--- config.mk ---
export PLATFORM = ihp-sg13g2
export DESIGN_NAME = des_iter_ctrl
export DESIGN_NICKNAME = d
export VERILOG_FILES = /design/src/rtl/des_iter_ctrl_pkg.sv /design/src/rtl/des_key_sched.sv /design/src/rtl/des_iter_ctrl.sv
export SDC_FILE = /design/constraint.sdc
export NUM_CORES = 1
export LEC_CHECK = 0
export BUFFER_PORTS_ARGS = -buffer_cell sg13g2_buf_4
export CORE_MARGIN = 24
export CORE_UTILIZATION = 40
export DETAILED_ROUTE_END_ITERATION = 12
export GPL_ROUTABILITY_DRIVEN = 0
export PLACE_DENSITY = 0.69
export SLEW_MARGIN = 20
export SYNTH_ARGS = -nofsm -noshare
export SYNTH_HDL_FRONTEND = slang
export SYNTH_SLANG_ARGS = --single-unit
--- constraint.sdc ---
create_clock -name clk -period 3.8 [get_ports clk]
set_input_delay 0.38 -clock clk [delete_from_list [all_inputs] [get_ports clk]]
set_output_delay 0.38 -clock clk [all_outputs]
set_load 0.02 [all_outputs]
--- src/rtl/des_iter_ctrl_pkg.sv ---
// DES tables, FSM state encoding and the combinational round function shared by
// the iterative DES controller and its key schedule.
package des_iter_ctrl_pkg;

    typedef enum logic [1:0] {
        ST_IDLE  = 2'd0,
        ST_ROUND = 2'd1,
        ST_DONE  = 2'd2
    } state_t;

    localparam logic [6:0] IP_TAB [1:64] = '{
        7'd58, 7'd50, 7'd42, 7'd34, 7'd26, 7'd18, 7'd10, 7'd2,
        7'd60, 7'd52, 7'd44, 7'd36, 7'd28, 7'd20, 7'd12, 7'd4,
        7'd62, 7'd54, 7'd46, 7'd38, 7'd30, 7'd22, 7'd14, 7'd6,
        7'd64, 7'd56, 7'd48, 7'd40, 7'd32, 7'd24, 7'd16, 7'd8,
        7'd57, 7'd49, 7'd41, 7'd33, 7'd25, 7'd17, 7'd9,  7'd1,
        7'd59, 7'd51, 7'd43, 7'd35, 7'd27, 7'd19, 7'd11, 7'd3,
        7'd61, 7'd53, 7'd45, 7'd37, 7'd29, 7'd21, 7'd13, 7'd5,
        7'd63, 7'd55, 7'd47, 7'd39, 7'd31, 7'd23, 7'd15, 7'd7};

    localparam logic [6:0] FP_TAB [1:64] = '{
        7'd40, 7'd8, 7'd48, 7'd16, 7'd56, 7'd24, 7'd64, 7'd32,
        7'd39, 7'd7, 7'd47, 7'd15, 7'd55, 7'd23, 7'd63, 7'd31,
        7'd38, 7'd6, 7'd46, 7'd14, 7'd54, 7'd22, 7'd62, 7'd30,
        7'd37, 7'd5, 7'd45, 7'd13, 7'd53, 7'd21, 7'd61, 7'd29,
        7'd36, 7'd4, 7'd44, 7'd12, 7'd52, 7'd20, 7'd60, 7'd28,
        7'd35, 7'd3, 7'd43, 7'd11, 7'd51, 7'd19, 7'd59, 7'd27,
        7'd34, 7'd2, 7'd42, 7'd10, 7'd50, 7'd18, 7'd58, 7'd26,
        7'd33, 7'd1, 7'd41, 7'd9,  7'd49, 7'd17, 7'd57, 7'd25};

    // Parity bits (8, 16, ..., 64) never appear here, so they drop out of the key.
    localparam logic [6:0] PC1_TAB [1:56] = '{
        7'd57, 7'd49, 7'd41, 7'd33, 7'd25, 7'd17, 7'd9,
        7'd1,  7'd58, 7'd50, 7'd42, 7'd34, 7'd26, 7'd18,
        7'd10, 7'd2,  7'd59, 7'd51, 7'd43, 7'd35, 7'd27,
        7'd19, 7'd11, 7'd3,  7'd60, 7'd52, 7'd44, 7'd36,
        7'd63, 7'd55, 7'd47, 7'd39, 7'd31, 7'd23, 7'd15,
        7'd7,  7'd62, 7'd54, 7'd46, 7'd38, 7'd30, 7'd22,
        7'd14, 7'd6,  7'd61, 7'd53, 7'd45, 7'd37, 7'd29,
        7'd21, 7'd13, 7'd5,  7'd28, 7'd20, 7'd12, 7'd4};

    localparam logic [5:0] PC2_TAB [1:48] = '{
        6'd14, 6'd17, 6'd11, 6'd24, 6'd1,  6'd5,
        6'd3,  6'd28, 6'd15, 6'd6,  6'd21, 6'd10,
        6'd23, 6'd19, 6'd12, 6'd4,  6'd26, 6'd8,
        6'd16, 6'd7,  6'd27, 6'd20, 6'd13, 6'd2,
        6'd41, 6'd52, 6'd31, 6'd37, 6'd47, 6'd55,
        6'd30, 6'd40, 6'd51, 6'd45, 6'd33, 6'd48,
        6'd44, 6'd49, 6'd39, 6'd56, 6'd34, 6'd53,
        6'd46, 6'd42, 6'd50, 6'd36, 6'd29, 6'd32};

    localparam logic [5:0] E_TAB [1:48] = '{
        6'd32, 6'd1,  6'd2,  6'd3,  6'd4,  6'd5,
        6'd4,  6'd5,  6'd6,  6'd7,  6'd8,  6'd9,
        6'd8,  6'd9,  6'd10, 6'd11, 6'd12, 6'd13,
        6'd12, 6'd13, 6'd14, 6'd15, 6'd16, 6'd17,
        6'd16, 6'd17, 6'd18, 6'd19, 6'd20, 6'd21,
        6'd20, 6'd21, 6'd22, 6'd23, 6'd24, 6'd25,
        6'd24, 6'd25, 6'd26, 6'd27, 6'd28, 6'd29,
        6'd28, 6'd29, 6'd30, 6'd31, 6'd32, 6'd1};

    localparam logic [5:0] P_TAB [1:32] = '{
        6'd16, 6'd7,  6'd20, 6'd21, 6'd29, 6'd12, 6'd28, 6'd17,
        6'd1,  6'd15, 6'd23, 6'd26, 6'd5,  6'd18, 6'd31, 6'd10,
        6'd2,  6'd8,  6'd24, 6'd14, 6'd32, 6'd27, 6'd3,  6'd9,
        6'd19, 6'd13, 6'd30, 6'd6,  6'd22, 6'd11, 6'd4,  6'd25};

    // One entry per S-box row (box*4 + row); column 0 is the most significant nibble.
    localparam logic [63:0] SBOX [0:31] = '{
        64'hE4D12FB83A6C5907, 64'h0F74E2D1A6CB9538, 64'h41E8D62BFC973A50, 64'hFC8249175B3EA06D,
        64'hF18E6B34972DC05A, 64'h3D47F28EC01A69B5, 64'h0E7BA4D158C6932F, 64'hD8A13F42B67C05E9,
        64'hA09E63F51DC7B428, 64'hD709346A285ECBF1, 64'hD6498F30B12C5AE7, 64'h1AD069874FE3B52C,
        64'h7DE3069A1285BC4F, 64'hD8B56F03472C1AE9, 64'hA690CB7DF13E5284, 64'h3F06A1D8945BC72E,
        64'h2C417AB6853FD0E9, 64'hEB2C47D150FA3986, 64'h421BAD78F9C5630E, 64'hB8C71E2D6F09A453,
        64'hC1AF92680D34E75B, 64'hAF427C9561DE0B38, 64'h9EF528C3704A1DB6, 64'h432C95FABE17608D,
        64'h4B2EF08D3C975A61, 64'hD0B7491AE35C2F86, 64'h14BDC37EAF680592, 64'h6BD814A7950FE23C,
        64'hD2846FB1A93E50C7, 64'h1FD8A374C56B0E92, 64'h7B419CE206ADF358, 64'h21E74A8DFC90356B};

    // Bit i set means round i rotates by two positions, otherwise by one.
    localparam logic [1:16] SHIFT_TWO = 16'b0011_1111_0111_1110;

    function automatic logic [1:64] ip_perm(input logic [1:64] x);
        logic [1:64] y;
        y = 64'd0;
        for (int i = 1; i <= 64; i++) y[7'(i)] = x[IP_TAB[7'(i)]];
        return y;
    endfunction

    function automatic logic [1:64] fp_perm(input logic [1:64] x);
        logic [1:64] y;
        y = 64'd0;
        for (int i = 1; i <= 64; i++) y[7'(i)] = x[FP_TAB[7'(i)]];
        return y;
    endfunction

    function automatic logic [1:56] pc1_perm(input logic [1:64] x);
        logic [1:56] y;
        y = 56'd0;
        for (int i = 1; i <= 56; i++) y[6'(i)] = x[PC1_TAB[6'(i)]];
        return y;
    endfunction

    function automatic logic [1:48] pc2_perm(input logic [1:56] x);
        logic [1:48] y;
        y = 48'd0;
        for (int i = 1; i <= 48; i++) y[6'(i)] = x[PC2_TAB[6'(i)]];
        return y;
    endfunction

    // Feistel round function: expansion, key mix, S1-S8 substitution, P permutation.
    function automatic logic [1:32] des_f(input logic [1:32] r, input logic [1:48] k);
        logic [1:48] e;
        logic [1:32] s;
        logic [1:32] p;
        logic [5:0]  six;
        logic [1:0]  row;
        logic [3:0]  col;
        logic [63:0] line;
        e = 48'd0;
        s = 32'd0;
        p = 32'd0;
        for (int i = 1; i <= 48; i++) e[6'(i)] = r[E_TAB[6'(i)]];
        e = e ^ k;
        for (int b = 0; b < 8; b++) begin
            six  = e[6'(6 * b + 1) +: 6];
            row  = {six[5], six[0]};
            col  = six[4:1];
            line = SBOX[5'(4 * b) + {3'd0, row}];
            s[6'(4 * b + 1) +: 4] = 4'(line >> {4'd15 - col, 2'b00});
        end
        for (int i = 1; i <= 32; i++) p[6'(i)] = s[P_TAB[6'(i)]];
        return p;
    endfunction

endpackage

--- src/rtl/des_key_sched.sv ---
// DES key schedule: C/D registers loaded through PC1, rotated per round in the
// direction set by mode, and compressed through PC2 into the round key.
module des_key_sched
    import des_iter_ctrl_pkg::*;
(
    input  logic        clk,
    input  logic        rst_n,
    input  logic        load,
    input  logic        step,
    input  logic        mode,
    input  logic [3:0]  cnt,
    input  logic [1:64] key,
    output logic [1:48] k
);

    logic [1:28] c_r;
    logic [1:28] d_r;
    logic [1:28] c_rot_s;
    logic [1:28] d_rot_s;
    logic [1:0]  amt_s;

    // Decrypt walks the schedule backwards and starts unrotated, since a full turn equals K16's position.
    always_comb begin
        amt_s = 2'd0;
        if (mode == 1'b0) begin
            amt_s = SHIFT_TWO[5'({1'b0, cnt}) + 5'd1] ? 2'd2 : 2'd1;
        end else if (cnt == 4'd0) begin
            amt_s = 2'd0;
        end else begin
            amt_s = SHIFT_TWO[5'd17 - 5'({1'b0, cnt})] ? 2'd2 : 2'd1;
        end
    end

    // Rotate C and D independently, modulo 28.
    always_comb begin
        c_rot_s = c_r;
        d_rot_s = d_r;
        case ({mode, amt_s})
            3'b001: begin
                c_rot_s = {c_r[2:28], c_r[1]};
                d_rot_s = {d_r[2:28], d_r[1]};
            end
            3'b010: begin
                c_rot_s = {c_r[3:28], c_r[1:2]};
                d_rot_s = {d_r[3:28], d_r[1:2]};
            end
            3'b101: begin
                c_rot_s = {c_r[28], c_r[1:27]};
                d_rot_s = {d_r[28], d_r[1:27]};
            end
            3'b110: begin
                c_rot_s = {c_r[27:28], c_r[1:26]};
                d_rot_s = {d_r[27:28], d_r[1:26]};
            end
            default: begin
                c_rot_s = c_r;
                d_rot_s = d_r;
            end
        endcase
    end

    assign k = pc2_perm({c_rot_s, d_rot_s});

    // C/D state: PC1 load on accept, rotated value written back each round.
    always_ff @(posedge clk or negedge rst_n) begin
        if (!rst_n) begin
            c_r <= 28'd0;
            d_r <= 28'd0;
        end else if (load) begin
            {c_r, d_r} <= pc1_perm(key);
        end else if (step) begin
            c_r <= c_rot_s;
            d_r <= d_rot_s;
        end
    end

endmodule

--- src/rtl/des_iter_ctrl.sv ---
// Iterative DES controller: one round per clock through a single round function,
// with request/result handshakes and a result register held until consumed.
module des_iter_ctrl
    import des_iter_ctrl_pkg::*;
(
    input  logic        clk,
    input  logic        rst_n,
    input  logic        in_valid,
    output logic        in_ready,
    input  logic        in_decrypt,
    input  logic [1:64] in_block,
    input  logic [1:64] in_key,
    output logic        out_valid,
    input  logic        out_ready,
    output logic [1:64] out_block,
    output logic        busy
);

    state_t      state_r;
    state_t      state_nxt_s;
    logic [3:0]  cnt_r;
    logic        mode_r;
    logic [1:32] l_r;
    logic [1:32] r_r;
    logic [1:32] r_nxt_s;
    logic [1:64] out_block_r;
    logic [1:48] k_s;
    logic        load_s;
    logic        step_s;
    logic        last_s;

    des_key_sched u_key_sched (
        .clk   (clk),
        .rst_n (rst_n),
        .load  (load_s),
        .step  (step_s),
        .mode  (mode_r),
        .cnt   (cnt_r),
        .key   (in_key),
        .k     (k_s)
    );

    assign last_s  = (cnt_r == 4'd15);
    assign r_nxt_s = l_r ^ des_f(r_r, k_s);

    // FSM state register.
    always_ff @(posedge clk or negedge rst_n) begin
        if (!rst_n) begin
            state_r <= ST_IDLE;
        end else begin
            state_r <= state_nxt_s;
        end
    end

    // FSM next-state logic.
    always_comb begin
        state_nxt_s = state_r;
        case (state_r)
            ST_IDLE:  if (in_valid)  state_nxt_s = ST_ROUND; else state_nxt_s = ST_IDLE;
            ST_ROUND: if (last_s)    state_nxt_s = ST_DONE;  else state_nxt_s = ST_ROUND;
            ST_DONE:  if (out_ready) state_nxt_s = ST_IDLE;  else state_nxt_s = ST_DONE;
            default:  state_nxt_s = ST_IDLE;
        endcase
    end

    // FSM output decode; handshake outputs depend on the state register only.
    always_comb begin
        in_ready  = 1'b0;
        out_valid = 1'b0;
        busy      = 1'b0;
        load_s    = 1'b0;
        step_s    = 1'b0;
        case (state_r)
            ST_IDLE: begin
                in_ready = 1'b1;
                load_s   = in_valid;
            end
            ST_ROUND: begin
                busy   = 1'b1;
                step_s = 1'b1;
            end
            ST_DONE: begin
                busy      = 1'b1;
                out_valid = 1'b1;
            end
            default: begin
                in_ready = 1'b0;
            end
        endcase
    end

    // Datapath: IP load on accept, Feistel update per round, FP of swapped halves at the last round.
    always_ff @(posedge clk or negedge rst_n) begin
        if (!rst_n) begin
            l_r         <= 32'd0;
            r_r         <= 32'd0;
            cnt_r       <= 4'd0;
            mode_r      <= 1'b0;
            out_block_r <= 64'd0;
        end else if (load_s) begin
            {l_r, r_r} <= ip_perm(in_block);
            mode_r     <= in_decrypt;
            cnt_r      <= 4'd0;
        end else if (step_s) begin
            l_r <= r_r;
            r_r <= r_nxt_s;
            if (last_s) begin
                out_block_r <= fp_perm({r_nxt_s, r_r});
            end else begin
                cnt_r <= cnt_r + 4'd1;
            end
        end
    end

    assign out_block = out_block_r;

endmodule

==> metrics.sh, run 1 <==
STATUS='complete, but fails checks'
FAILED_CHECKS='fanout limit'
DIE_WIDTH_UM=298
SYN_AVG_CELL_AREA_UM2=13.9
REQUIRED_NS=4.05
SKEW_NS=0.00978
SYN-CELL-AREA_MM2=0.0250
CRITICAL_PATH.STARTPOINT_TYPE='flop'
SETUP_VIOL_COUNT_FINAL=0
FLOORPLAN.DIE.HEIGHT_UM=298
WORSTSKEWPAIRLATENCY_NS=0.38
WORSTPATHARRIVAL_NS=3.50
HTREEDEPTH=5
SLEW-LIMIT-HEADROOM=0.729
CTS_HOLD_BUFFERS=0
YOSYSWARNINGS=1
NUM_TAP_CELLS=0
FRACTION_OF_LAYOUT_CELLS_WITH_A_SIZE_SUFFIX_ABOVE_1=0.111
SYNTH.LIB_CELLS_USED.DISTINCT=37
DETAILED_ROUTE_WIRE_LENGTH_UM=63300
TRACK_USAGE=0.0915
STARTPOINT='cnt_r[2]'
MULTI_INPUT_AREA_MM2=0.0133
HOLDCRITSTARTPOINT='out_ready'
CTS_SINKS=176
AREA_GROWTH_FROM_SYNTHESIS_TO_LAYOUT_PCT=11.0
SYNTH-SEQ-CELLS=176
REPORT.FINAL.HOLD_VIOL_COUNT=0
PRECTSSETUPSLACK_NS=0.595
VIAS=14100
GRT.OVERFLOW.TOTAL=0
WORSTPATHCELLLIST='buf_1, nand4_1, o21ai_1, buf_1, buf_1, a221oi_1, mux2_1, xor2_1, buf_1, nor4_1, nor4_1, a21oi_1, nor3_1, xor2_1, o21ai_1'
WORST-PATH-STAGES=15
TIMING.CRITICAL_PATH.FANOUT_MAX=8
ANTENNA-DIODE-COUNT=0
FINAL-MAX-SLEW-VIOLATION-COUNT=0
PLACEMENT.IO_BUFFERS=150
WORST-R2R-CELL-COUNT=15
CTS_MADE_BUFFERS=49
NUMBER_OF_DRC_MARKERS_AFTER_THE_INITIAL_DETAILED_ROUTE_ITERATION=987
REGTOREGSETUPSLACK_NS=0.55
POST-ROUTE-DRC-COUNT=0
NUM-NETS-FINAL=2087
FIRST_PASS_ITERS=5
CRITICAL_PATH.SLOWEST_CELL='xor2_1'
CTS_TREE='built'
MOST_NUMEROUS_CELL_ON_THE_CRITICAL_PATH='buf_1'
SYN-INSTANCE-COUNT=1789
ROOT_BUFFER_CELL='buf_8'
CLK_PIN_SLEW_NS=0.03
CRITICAL_SETUP_PATH_KIND='reg -> reg'
RSZ0062_AT_GRT='no'
FIRST_GLOBAL_VIAS=13600
INITIAL_CORE_UTIL=0.407
GRT_ANTENNA_BEFORE_REPAIR=0
FANOUT_VIOLATIONS=1
TIMING.FINAL.CRIT_SHARE=0.856
DOMINANTREGCELLSYNTH='dfrbpq_1'
POST-DP-HPWL_UM=50500
RR_ENDPOINT='r_r[18]'
TOTALNEGATIVESETUPSLACK_NS=0
SYNTH-SEQ-AREA-SHARE=0.346
PATH_CLASS_OF_THE_LOWEST_SLACK_MIN_DELAY_PATH='in -> reg'
CRITPATHMAXSTAGEDELAY_NS=0.34
IO-PIN-COUNT=200
CTSRESIZECOUNT=0
CRITPATHBUFINV=4
CTS-ROOT-TO-SINK-BUFFERS=3
NUM_ROWS=65
CTS_POST_SETUP_BUFFERS_INSERTED=0
TIMING.CRITICAL_PATH.TO_TYPE='flop'
DRT-VIAS-PER-INSTANCE=7.17
TIMING.FINAL.WS_SETUP_NS=0.548
TIGHTESTPINTRANSITION_NS=0.678
CRITPATHCAPTURE='r_r[18]'
CAP_VIOLATIONS=0
WORSTREG2REGSTART='cnt_r[2]'
DIE_AREA_MM2=0.0887
WIRE_LENGTH_OF_THE_FIRST_GLOBAL_ROUTING_PASS_UM=96200
WL_PER_CELL_UM=32.1
SEQUENTIAL_CELL_AREA_MM2=0.00862
LARGEST_NET_DEGREE_AT_THE_START_OF_GLOBAL_ROUTING=17
CP_TOP_FAMILY='buffers and inverters'
FILLCELLCOUNT=3689
CORE_AREA_MM2=0.0613
DRT.ANTENNA.VIOLATING_NETS=0
MAX_FREQ_MHz=307
LAYOUT_MIN_CYCLE_TIME_NS=3.25
[layout by cell type (no fill, tap or decap), drive strengths merged]
cell type / count
buf: 447
nand2: 227
dfrbpq: 176
o21ai: 165
a22oi: 138
nor2: 111
a21oi: 107
nand3: 101
a221oi: 78
nor3: 66
mux2: 63
xnor2: 61
xor2: 39
and2: 38
inv: 37
nand4: 24
nor4: 17
a21o: 14
nand2b: 11
nand3b: 8
tielo: 8
or4: 6
or3: 6
and4: 5
or2: 5
and3: 5
nor2b: 4
mux4: 1
[state kept, by name, indices dropped and copies added, names as in the netlist]
name,count
cnt_r,4
u_key_sched.d_r,28
r_r,32
mode_r,1
l_r,25
state_r,2
u_key_sched.c_r,28
out_block,56
[final cells by class]
| cell class | count | share of cell area |
|---|---|---|
| flip-flops and latches | 176 | 0.311 |
| multi-input cells | 1300 | 0.481 |
| clock buffers | 49 | 0.0543 |
| repair buffers | 398 | 0.144 |
| clock inverters | 16 | 0.00314 |
| inverters | 21 | 0.00413 |
| tie cells | 8 | 0.00210 |
[through the flow]
step	cells	instance area (um^2)	hold WS, ns	utilization
2_1_floorplan	1796	25000	0.267	-
3_3_place_gp	1903	26100	0.278	0.426
3_5_place_dp	1903	26100	0.281	0.426
4_1_cts	1968	27700	0.104	0.452
5_1_grt	1968	27700	0.101	0.452
6_report	1968	27700	0.155	0.452
[cells by family (layout without fill, tap and decap cells)]
family / Yosys count / after routing / share of synthesized area
mux: 64 / 64 / 0.0473
flops: 176 / 176 / 0.346
simple gates: 634 / 634 / 0.217
other cells: 1 / 8 / 0.000291
xor+xnor: 100 / 100 / 0.0582
compound gates: 502 / 502 / 0.212
buf+inv: 312 / 484 / 0.120
[routing by layer]
metal | track usage | up-vias | share of wire | wire length (um)
Metal1 | - | 6793 | - | -
Metal2 | 0.231 | 6634 | 0.50 | 31800
Metal3 | 0.141 | 676 | 0.43 | 27400
Metal4 | 0.00389 | 10 | 0.064 | 4070
Metal5 | 0 | - | 0.00081 | 51
[how the worst min path moves through the flow]
stage | end | cells after the start
after detailed placement | r_r[22] | 2
after floorplan | r_r[22] | 2
after global routing | state_r[1] | 2
final | state_r[1] | 2
after global placement | r_r[22] | 2
after CTS | state_r[1] | 2
[cell usage after synthesis, types with 8 or more instances]
library cell / instances / area share
xnor2_1: 61 / 0.035
nand4_1: 24 / 0.010
nand3b_1: 8 / 0.0041
a22oi_1: 138 / 0.060
buf_4: 32 / 0.019
nand3_1: 101 / 0.037
mux2_1: 63 / 0.046
a21oi_1: 106 / 0.039
a21o_1: 14 / 0.0071
buf_8: 17 / 0.016
buf_1: 161 / 0.047
xor2_1: 39 / 0.023
dfrbpq_1: 176 / 0.35
nor3_1: 64 / 0.023
and2_1: 38 / 0.014
a221oi_1: 78 / 0.045
buf_2: 78 / 0.028
nand2b_1: 11 / 0.0040
nor4_1: 14 / 0.0061
nand2_1: 224 / 0.065
inv_1: 21 / 0.0046
o21ai_1: 165 / 0.060
nor2_1: 107 / 0.031
Power of run 1 is not shown: default switching activity piles up to over one toggle a cycle in this logic, so the estimate is an artifact.
==> run 2: changes to the inputs <==
Settings changed: CORE_UTILIZATION 40 to 65, PLACE_DENSITY 0.69 to 0.95, SLEW_MARGIN 20 to not set.
==> metrics.sh, run 2 (synthesis gave the netlist of run 1 again) <==
CTS_MADE_BUFFERS=49  # unchanged
PLACEMENT.IO_BUFFERS=150  # unchanged
FINAL_AREA_MM2=0.0277  # about the same
FAILED_CHECKS='fanout limit'  # unchanged
LARGEST_REG_FLOPS=56  # unchanged
STATUS='complete, but fails checks'  # unchanged
HOLDCRITSTARTPOINT='in_key[60]'  # was out_ready
CTSRESIZECOUNT=0  # unchanged
DETAILED_ROUTE_WIRE_LENGTH_UM=67100  # was 63300 um
TIMING.CRITICAL_PATH.FANOUT_MAX=8  # unchanged
LAYOUT_MIN_CYCLE_TIME_NS=3.50  # was 3.25 ns
CTS_POST_SETUP_BUFFERS_INSERTED=0  # unchanged
WORSTPATHARRIVAL_NS=3.74  # was 3.50 ns
WORSTREG2REGSTART='cnt_r[1]'  # was cnt_r[2]
FIRST_GLOBAL_VIAS=14200  # was 13600
WIRELENGTH_METAL2_UM=30100  # was 31800 um
NUM-NETS-FINAL=2082  # was 2087
FINAL-MAX-SLEW-VIOLATION-COUNT=0  # unchanged
SKEW_NS=0.00932  # was 0.00978 ns
CLK_PIN_SLEW_NS=0.03  # about the same
POSTPLACECELLAREA_MM2=0.0261  # about the same
PATH_CLASS_OF_THE_LOWEST_SLACK_MIN_DELAY_PATH='in -> reg'  # unchanged
DETAILROUTE.WIRELENGTH.METAL4_UM=10300  # was 4070 um
DRT.ANTENNA.VIOLATING_NETS=0  # unchanged
POST-ROUTE-DRC-COUNT=0  # unchanged
REQUIRED_NS=4.05  # about the same
CTS_HOLD_BUFFERS=0  # unchanged
POST-DP-HPWL_UM=48800  # was 50500 um
FIRST_PASS_ITERS=5  # unchanged
HTREEDEPTH=5  # unchanged
CORE_AREA_MM2=0.0378  # was 0.0613 mm^2
TIMING.CRITICAL_PATH.TO_TYPE='flop'  # unchanged
CTS_SINKS=176  # unchanged
TIMING.FINAL.CRIT_SHARE=0.921  # was 0.856
STARTPOINT='cnt_r[1]'  # was cnt_r[2]
CTS_TREE='built'  # unchanged
CRITICAL_SETUP_PATH_KIND='reg -> reg'  # unchanged
NUM_ROWS=51  # was 65
FLOORPLAN.DIE.HEIGHT_UM=244  # was 298 um
CRITICAL_PATH.STARTPOINT_TYPE='flop'  # unchanged
AREA_GROWTH_FROM_SYNTHESIS_TO_LAYOUT_PCT=10.9  # was 11.0%
DRT-VIAS-PER-INSTANCE=7.86  # was 7.17
WL_METAL3_UM=26400  # was 27400 um
TOTALNEGATIVESETUPSLACK_NS=0  # unchanged
WIRE_LENGTH_OF_THE_FIRST_GLOBAL_ROUTING_PASS_UM=102000  # was 96200 um
LAYOUT_COMMONEST_CELL='buf_1'  # unchanged
TIGHTESTPINTRANSITION_NS=0.562  # was 0.678 ns
GRT_ANTENNA_BEFORE_REPAIR=0  # unchanged
ROOT_BUFFER_CELL='buf_8'  # unchanged
TRACK_USAGE=0.147  # was 0.0915
REPORT.FINAL.HOLD_VIOL_COUNT=0  # unchanged
NUM_TAP_CELLS=0  # unchanged
MIN_PATH_CELLS=3  # was 2
DIE_AREA_MM2=0.0595  # was 0.0887 mm^2
IO-PIN-COUNT=200  # unchanged
WORST-R2R-CELL-COUNT=16  # was 15
INITIAL_CORE_UTIL=0.661  # was 0.407
VIAS=15400  # was 14100
HIGHEST-SIGNAL-LAYER='Metal5'  # unchanged
WL_PER_CELL_UM=34.2  # was 32.1 um
RSZ0062_AT_GRT='no'  # unchanged
COMMONEST_NON_FILL_NON_TAP_CELLS_IN_THE_LAYOUT='buf_1 (241), nand2_1 (224), dfrbpq_1 (176)'  # was buf_1 (242), nand2_1 (224), dfrbpq_1 (176)
DIE_WIDTH_UM=244  # was 298 um
FRACTION_OF_LAYOUT_CELLS_WITH_A_SIZE_SUFFIX_ABOVE_1=0.109  # was 0.111
WORSTSKEWPAIRLATENCY_NS=0.38  # about the same
CAP_VIOLATIONS=0  # unchanged
LARGEST_NET_DEGREE_AT_THE_START_OF_GLOBAL_ROUTING=17  # unchanged
SLEW-LIMIT-HEADROOM=0.776  # was 0.729
MAX_FREQ_MHz=286  # was 307 MHz
NUMBER_OF_DRC_MARKERS_AFTER_THE_INITIAL_DETAILED_ROUTE_ITERATION=2139  # was 987
SETUP_VIOL_COUNT_FINAL=0  # unchanged
ANTENNA-DIODE-COUNT=0  # unchanged
FANOUT_VIOLATIONS=1  # unchanged
CTS-ROOT-TO-SINK-BUFFERS=3  # unchanged
GRT.OVERFLOW.TOTAL=0  # unchanged
==> run 2: cell count changes in the layout (fill, tap and decap cells not counted) <==
cell | previous run | this run
buf_1 | 242 | 241
buf_2 | 6 | 2
==> run 2: critical path, stage by stage, from the launching register on <==
cell	delay (ns)
dfrbpq_1	0.26
buf_1	0.20
nand4_1	0.24
o21ai_1	0.22
buf_1	0.23
buf_1	0.18
a221oi_1	0.10
a22oi_1	0.30
xnor2_1	0.23
buf_1	0.23
buf_1	0.23
xnor2_1	0.18
a22oi_1	0.16
nand4_1	0.18
o21ai_1	0.15
xnor2_1	0.20
o21ai_1	0.09
==> run 2: routing by layer <==
layer   up-vias  global-route usage
Metal4       67              0.0346
Metal1     6772                   -
Metal2     7079               0.374
Metal5        -                   0
Metal3     1513               0.200
==> run 2: worst paths after layout <==
path | to | slack (ns)
max | r_r[6] | 0.30
min | u_key_sched.c_r[25] | 0.17
max reg2reg | r_r[6] | 0.30
min reg2reg | r_r[22] | 0.29
max in group asynchronous | out_block[40] | 2.51
min in group asynchronous | l_r[10] | 0.22
==> run 2: through the flow <==
step	hold WS, ns	utilization	std cells	setup WS (ns)
4_1_cts	0.143	0.733	1963	0.440
6_report	0.166	0.733	1963	0.302
3_3_place_gp	0.277	0.691	1898	0.733
5_1_grt	0.137	0.733	1963	0.145
3_5_place_dp	0.282	0.691	1898	0.590
2_1_floorplan	0.267	-	1796	1.68
==> run 2: cell type report <==
| cell class | count | area [um^2] |
|---|---|---|
| fillers | 1574 | 10100 |
| multi-input cells | 1300 | 13300 |
| repair buffers | 393 | 3940 |
| inverters | 21 | 114 |
| tie cells | 8 | 58.1 |
| clock buffers | 49 | 1500 |
| clock inverters | 16 | 87.1 |
| flip-flops and latches | 176 | 8620 |
Power of run 2 is left out for the same reason.
